`config.mk`:
```
export PLATFORM = ihp-sg13g2
export DESIGN_NAME = mxm_x_feeder
export DESIGN_NICKNAME = d
export VERILOG_FILES = /design/src/rtl/mxm_x_feeder_pkg.sv /design/src/rtl/mxm_skew_lane.sv /design/src/rtl/mxm_x_feeder.sv
export SDC_FILE = /design/constraint.sdc
export NUM_CORES = 2
export LEC_CHECK = 0
export BUFFER_PORTS_ARGS = -buffer_cell sg13g2_buf_2
export CORE_MARGIN = 24
export CORE_UTILIZATION = 40
export CTS_BUF_LIST = sg13g2_buf_8 sg13g2_buf_16
export CTS_CLUSTER_DIAMETER = 80
export CTS_CLUSTER_SIZE = 6
export DETAILED_ROUTE_END_ITERATION = 16
export MAX_ROUTING_LAYER = Metal4
export PLACE_DENSITY = 0.58
export SLEW_MARGIN = 20
export SYNTH_ARGS = -nofsm -noshare
export SYNTH_HDL_FRONTEND = slang
export SYNTH_SLANG_ARGS = --single-unit
```
`constraint.sdc`:
```
create_clock -name clk -period 2.15 [get_ports clk]
set_clock_uncertainty 0.05 [all_clocks]
set_input_delay 0.215 -clock clk [delete_from_list [all_inputs] [get_ports clk]]
set_output_delay 0.215 -clock clk [all_outputs]
set_load 0.05 [all_outputs]
```
`src/rtl/mxm_x_feeder_pkg.sv`:
```
// Shared sizing and FSM encoding for the MXM read-side X feeder.
// P and LW follow the project-wide systolic array height and MXM word width.
package mxm_x_feeder_pkg;

  localparam int MXM_P  = 16;
  localparam int MXM_LW = 16;
  localparam int MXM_CW = 24;

  typedef enum logic {
    ST_IDLE = 1'b0,
    ST_RUN  = 1'b1
  } feed_state_e;

endpackage

```
`src/rtl/mxm_skew_lane.sv`:
```
// One skew lane: DEPTH-stage shift register of {vld, last, data} that
// advances only on en and clears asynchronously.
module mxm_skew_lane #(
  parameter int DEPTH = 1,
  parameter int LW    = 16
) (
  input  logic          clk,
  input  logic          rst_n,
  input  logic          en,
  input  logic          vld_i,
  input  logic          last_i,
  input  logic [LW-1:0] data_i,
  output logic          vld_o,
  output logic          last_o,
  output logic [LW-1:0] data_o
);

  logic [DEPTH-1:0]         vld_q;
  logic [DEPTH-1:0]         last_q;
  logic [DEPTH-1:0][LW-1:0] data_q;

  always_ff @(posedge clk or negedge rst_n) begin
    if (!rst_n) begin
      vld_q  <= '0;
      last_q <= '0;
      data_q <= '0;
    end else if (en) begin
      vld_q[0]  <= vld_i;
      last_q[0] <= last_i;
      data_q[0] <= data_i;
      for (int k = 1; k < DEPTH; k++) begin
        vld_q[k]  <= vld_q[k-1];
        last_q[k] <= last_q[k-1];
        data_q[k] <= data_q[k-1];
      end
    end
  end

  assign vld_o  = vld_q[DEPTH-1];
  assign last_o = last_q[DEPTH-1];
  assign data_o = data_q[DEPTH-1];

endmodule

```
`src/rtl/mxm_x_feeder.sv`:
```
// Pops N vectors from the MXM FIFO per job and feeds them to the systolic
// array X inputs with lane i delayed i cycles; whole pipe stalls on x_rdy=0.
//
// state   | meaning
// ST_IDLE | waiting for start_pulse; rem/popped hold last job's values
// ST_RUN  | popping and draining; leaves in the cycle done is high
module mxm_x_feeder
  import mxm_x_feeder_pkg::*;
#(
  parameter int P  = MXM_P,
  parameter int LW = MXM_LW,
  parameter int CW = MXM_CW
) (
  input  logic            clk,
  input  logic            rst_n,
  input  logic            start_pulse,
  input  logic [CW-1:0]   n_vec_minus_1,
  output logic            busy,
  output logic            done,
  output logic            mxm_rd_en,
  input  logic [P*LW-1:0] mxm_dout,
  input  logic            mxm_empty,
  output logic [P-1:0]    x_vld,
  output logic [P-1:0]    x_last,
  output logic [P*LW-1:0] x_data,
  input  logic            x_rdy
);

  feed_state_e   state_q, state_d;
  logic [CW-1:0] rem_q, rem_d;
  logic [CW-1:0] popped_q, popped_d;
  logic          drained_q, drained_d;
  logic          done_q, done_d;
  logic          en;
  logic          in_run;
  logic          last_pop;

  assign en     = x_rdy;
  assign in_run = (state_q == ST_RUN);

  // drained_q guards the full-scale count, where popped would wrap to zero.
  assign mxm_rd_en = in_run & ~mxm_empty & x_rdy & ~drained_q & (popped_q <= rem_q);
  assign last_pop  = mxm_rd_en & (popped_q == rem_q);

  always_comb begin
    state_d   = state_q;
    rem_d     = rem_q;
    popped_d  = popped_q;
    drained_d = drained_q;
    done_d    = in_run & x_vld[P-1] & x_last[P-1] & x_rdy;
    case (state_q)
      ST_IDLE: begin
        if (start_pulse) begin
          state_d   = ST_RUN;
          rem_d     = n_vec_minus_1;
          popped_d  = '0;
          drained_d = 1'b0;
        end
      end
      ST_RUN: begin
        if (mxm_rd_en) popped_d = popped_q + CW'(1);
        if (last_pop) drained_d = 1'b1;
        if (done_q) state_d = ST_IDLE;
      end
      default: state_d = ST_IDLE;
    endcase
  end

  always_ff @(posedge clk or negedge rst_n) begin
    if (!rst_n) begin
      state_q   <= ST_IDLE;
      rem_q     <= '0;
      popped_q  <= '0;
      drained_q <= 1'b0;
      done_q    <= 1'b0;
    end else begin
      state_q   <= state_d;
      rem_q     <= rem_d;
      popped_q  <= popped_d;
      drained_q <= drained_d;
      done_q    <= done_d;
    end
  end

  assign busy = in_run;
  assign done = done_q;

  for (genvar i = 0; i < P; i++) begin : g_lane
    logic [LW-1:0] lane_in;
    assign lane_in = mxm_rd_en ? mxm_dout[i*LW +: LW] : '0;

    mxm_skew_lane #(
      .DEPTH(i + 1),
      .LW   (LW)
    ) u_lane (
      .clk   (clk),
      .rst_n (rst_n),
      .en    (en),
      .vld_i (mxm_rd_en),
      .last_i(last_pop),
      .data_i(lane_in),
      .vld_o (x_vld[i]),
      .last_o(x_last[i]),
      .data_o(x_data[i*LW +: LW])
    );
  end

endmodule

```
==> summary.txt <==
Layout Nets: 7552
Largest family of logic cells by synthesized area: multiplexers
First-pass GRT wire length: 386000 um
Core area: 397000 um^2
Die Width: 681 um
Vias in the first global route: 53.5k
Non-Filler Instances: 7279
Diode count: 0
Max Slew Vio Count: 0
Worst skew pair latency: 0.46 ns
Mapped Area: 160000 um^2
N_taps: 0
DR iter-0 viols: 1305
RR Startpoint: popped_q[9]
Layout area overhead: 20.7%
Reg2Reg Depth: 13
Top-count cell post-synth: dfrbpq_1
Syn_nets: 5902
Flops & latches, synth: 2259
Clk sinks: 2259
Clock slew at reported path FFs: 0.02 ns
Die H: 681 um
Post-layout util: 0.487
Worst Setup SP: popped_q[9]
Final ANT Viol Nets: 0
Netlist cell types: 33
Simple-gate share of the synthesized area: 0.0234
Compound-gate portion of the synthesized area: 0.0240
Max_slew headroom: 0.883
CP required: 1.88 ns
Syn_area_per_cell: 28.6 um^2
Via count: 45.5k
Setup crit end kind: primary output
Largest net degree at the start of global routing: 17
RSZ-0062 raised after global routing: yes
Reg2Reg Setup Slack: 0.05 ns
Starting Density: 0.404
Drt first pass iters: 4
Final wirelength: 252000 um
Input/output buffers: 575
CP max FO: 7
Setup crit end: mxm_rd_en
Cts bufs inserted: 462
Share of layout cells above drive strength 1: 0.168
Synth top area share: 0.690
Global Route Metal3 Usage: 0.129
Leading area contributor after synthesis: dfrbpq_1
Worst EP arrival: 1.86 ns
Fillers: 20.3k
Hold Crit Class: input pin to async pin
Cells after synthesis: 5617
Die area: 464000 um^2
Routed vias/inst: 6.25
WL per Instance: 34.6 um
Seq/Total Area, Yosys: 0.690
Worst slew pin tran: 0.293 ns
TritonCTS clock tree: done
Synth area leaders: dfrbpq_1 (69%), mux2_1 (22%), buf_1 (2.5%)
Setup Viol. Count Final: 0
Lkg Pwr: 14500 nW
Clock Tree Buf Depth: 4
Top-Level Pins: 576
CTS H-tree depth: 6
GP Congestion: 0.707
Fin. Hold Viols: 0
Initial antenna violation count: 2
Power Density: 711 nW/um^2
Final total power: 138 mW
Most used DFF post-synth: dfrbpq_1
Site row count: 166
Reg2reg end: g_lane[11].u_lane.data_q[15]
Pins over their fanout limit: 1
Remaining Overflow, GRT: 0
Status: finished with violations
DP Cell Count: 6497
# DRC: 0
Most Crowded Layer GR: Metal2
WS Path Type: flip-flop to primary output
Failing checks: max-fanout violations
Ys Warns: 1
Root Driver: buf_16
Metal4 Use GR: 0.000114
Max Clk Rate: 471 MHz
Post-synthesis xor/xnor area fraction: 0.00163
VDD IR-drop max: 9.13 mV
Crit share post-route: 0.988
All-Layer GR Usage: 0.0947
Post-detail-place hpwl: 185000 um
Most frequent cells after synthesis: dfrbpq_1 (2259), mux2_1 (1986), buf_1 (550)
Metal2 Resource Use GR: 0.147
Post-synthesis mux area share: 0.225
Critical Path Start Type: flip-flop
Max-Cap Viols: 0
Min cycle time layout: 2.13 ns
==> placed cells by master (no fill, tap or decap), types with 2 or more instances in the layout <==
cell type	count
nor2b_1	278
buf_16	468
a21o_1	257
nand4_1	10
buf_4	20
mux2_1	1986
dfrbpq_2	19
nand2b_1	14
buf_8	40
a21oi_1	30
dfrbpq_1	2240
xor2_1	12
o21ai_1	24
buf_1	807
or3_1	7
and2_1	4
nor2_1	25
or4_1	4
nand3_1	15
a21oi_2	2
inv_1	20
inv_2	3
nor2b_2	2
a221oi_1	4
inv_4	3
nor3_2	3
buf_2	655
and3_1	5
nand2_1	21
dlygate4sd3_1	281
nor4_2	4
and4_1	5
xnor2_1	6
==> what timing repair did <==
item | 4_1_cts | 5_1_grt
endpoints found under the setup margin | 44 | 164
pin swaps | 17 | 6
endpoints found under the hold margin | 281 | 0
hold buffers | 281 | 0
setup buffers | 22 | 4
gates resized for setup | 28 | 18
==> metrics by stage <==
step           area [um^2]  hold slack, ns  setup slack (ns)  setup TNS, ns
5_1_grt             194000          0.0436            -0.347          -8.51
6_report            194000           0.240            0.0250              0
2_1_floorplan       160000           0.227             0.409              0
4_1_cts             194000          0.0318            -0.235         -0.440
3_5_place_dp        167000           0.248            -0.327         -22.18
3_3_place_gp        167000           0.248            -0.158         -11.27
==> area by class of cell <==
class,instances,area [um^2],area share
inverter,17,92.5,0.000478
clock inverter,9,70.8,0.000365
clock buffer,467,21100,0.109
timing repair buffer,1804,17700,0.0915
sequential,2259,111000,0.572
multi-input combinational,2723,43900,0.227
==> critical path: stages (launching register included) <==
cell and delay (ns):
dfrbpq_2 0.21, nor2b_1 0.10, nor4_2 0.17, buf_1 0.11, nand2_1 0.05, or4_1 0.22, and3_2 0.10, a21oi_2 0.14
buf_8 0.13, buf_16 0.08, buf_16 0.07
==> worst min path at each step <==
stage | start | end
2_1_floorplan | g_lane[13].u_lane.last_q[0] | g_lane[13].u_lane.last_q[0]
3_3_place_gp | g_lane[15].u_lane.vld_q[15] | done
3_5_place_dp | done | busy
4_1_cts | mxm_dout[35] | g_lane[2].u_lane.data_q[3]
5_1_grt | mxm_dout[35] | g_lane[2].u_lane.data_q[3]
6_report | rst_n | g_lane[13].u_lane.data_o[1]
==> cell families (layout without fill, tap and decap cells) <==
| kind of cell | Yosys count | after routing |
|---|---|---|
| DFF | 2259 | 2259 |
| muxes | 1986 | 1986 |
| buffers and inverters | 635 | 2297 |
| and+or+nand+nor | 401 | 401 |
| AOI/OAI and AO/OA | 318 | 318 |
| xor gates and xnor gates | 18 | 18 |
==> routing by layer <==
layer | wire [um] | vias up
Metal1 | - | 24600
Metal2 | 122000 | 20700
Metal3 | 128000 | 146
Metal4 | 1550 | 0
Metal5 | 0 | -
==> power breakdown <==
group | internal (mW) | switching (mW)
Combinational | 7.96 | 6.55
Clock | 31.5 | 13.7
Sequential | 73.5 | 4.45
==> flip-flops by register name (all words and copies together), names as in the netlist <==
signal and flops:
popped_q 24, g_lane.u_lane.vld_q 16, drained_q 1, g_lane.u_lane.data_o 256, busy 1, g_lane.u_lane.data_q 1920
done 1, rem_q 24, g_lane.u_lane.last_q 16
Power figures use the tool's default switching activity.
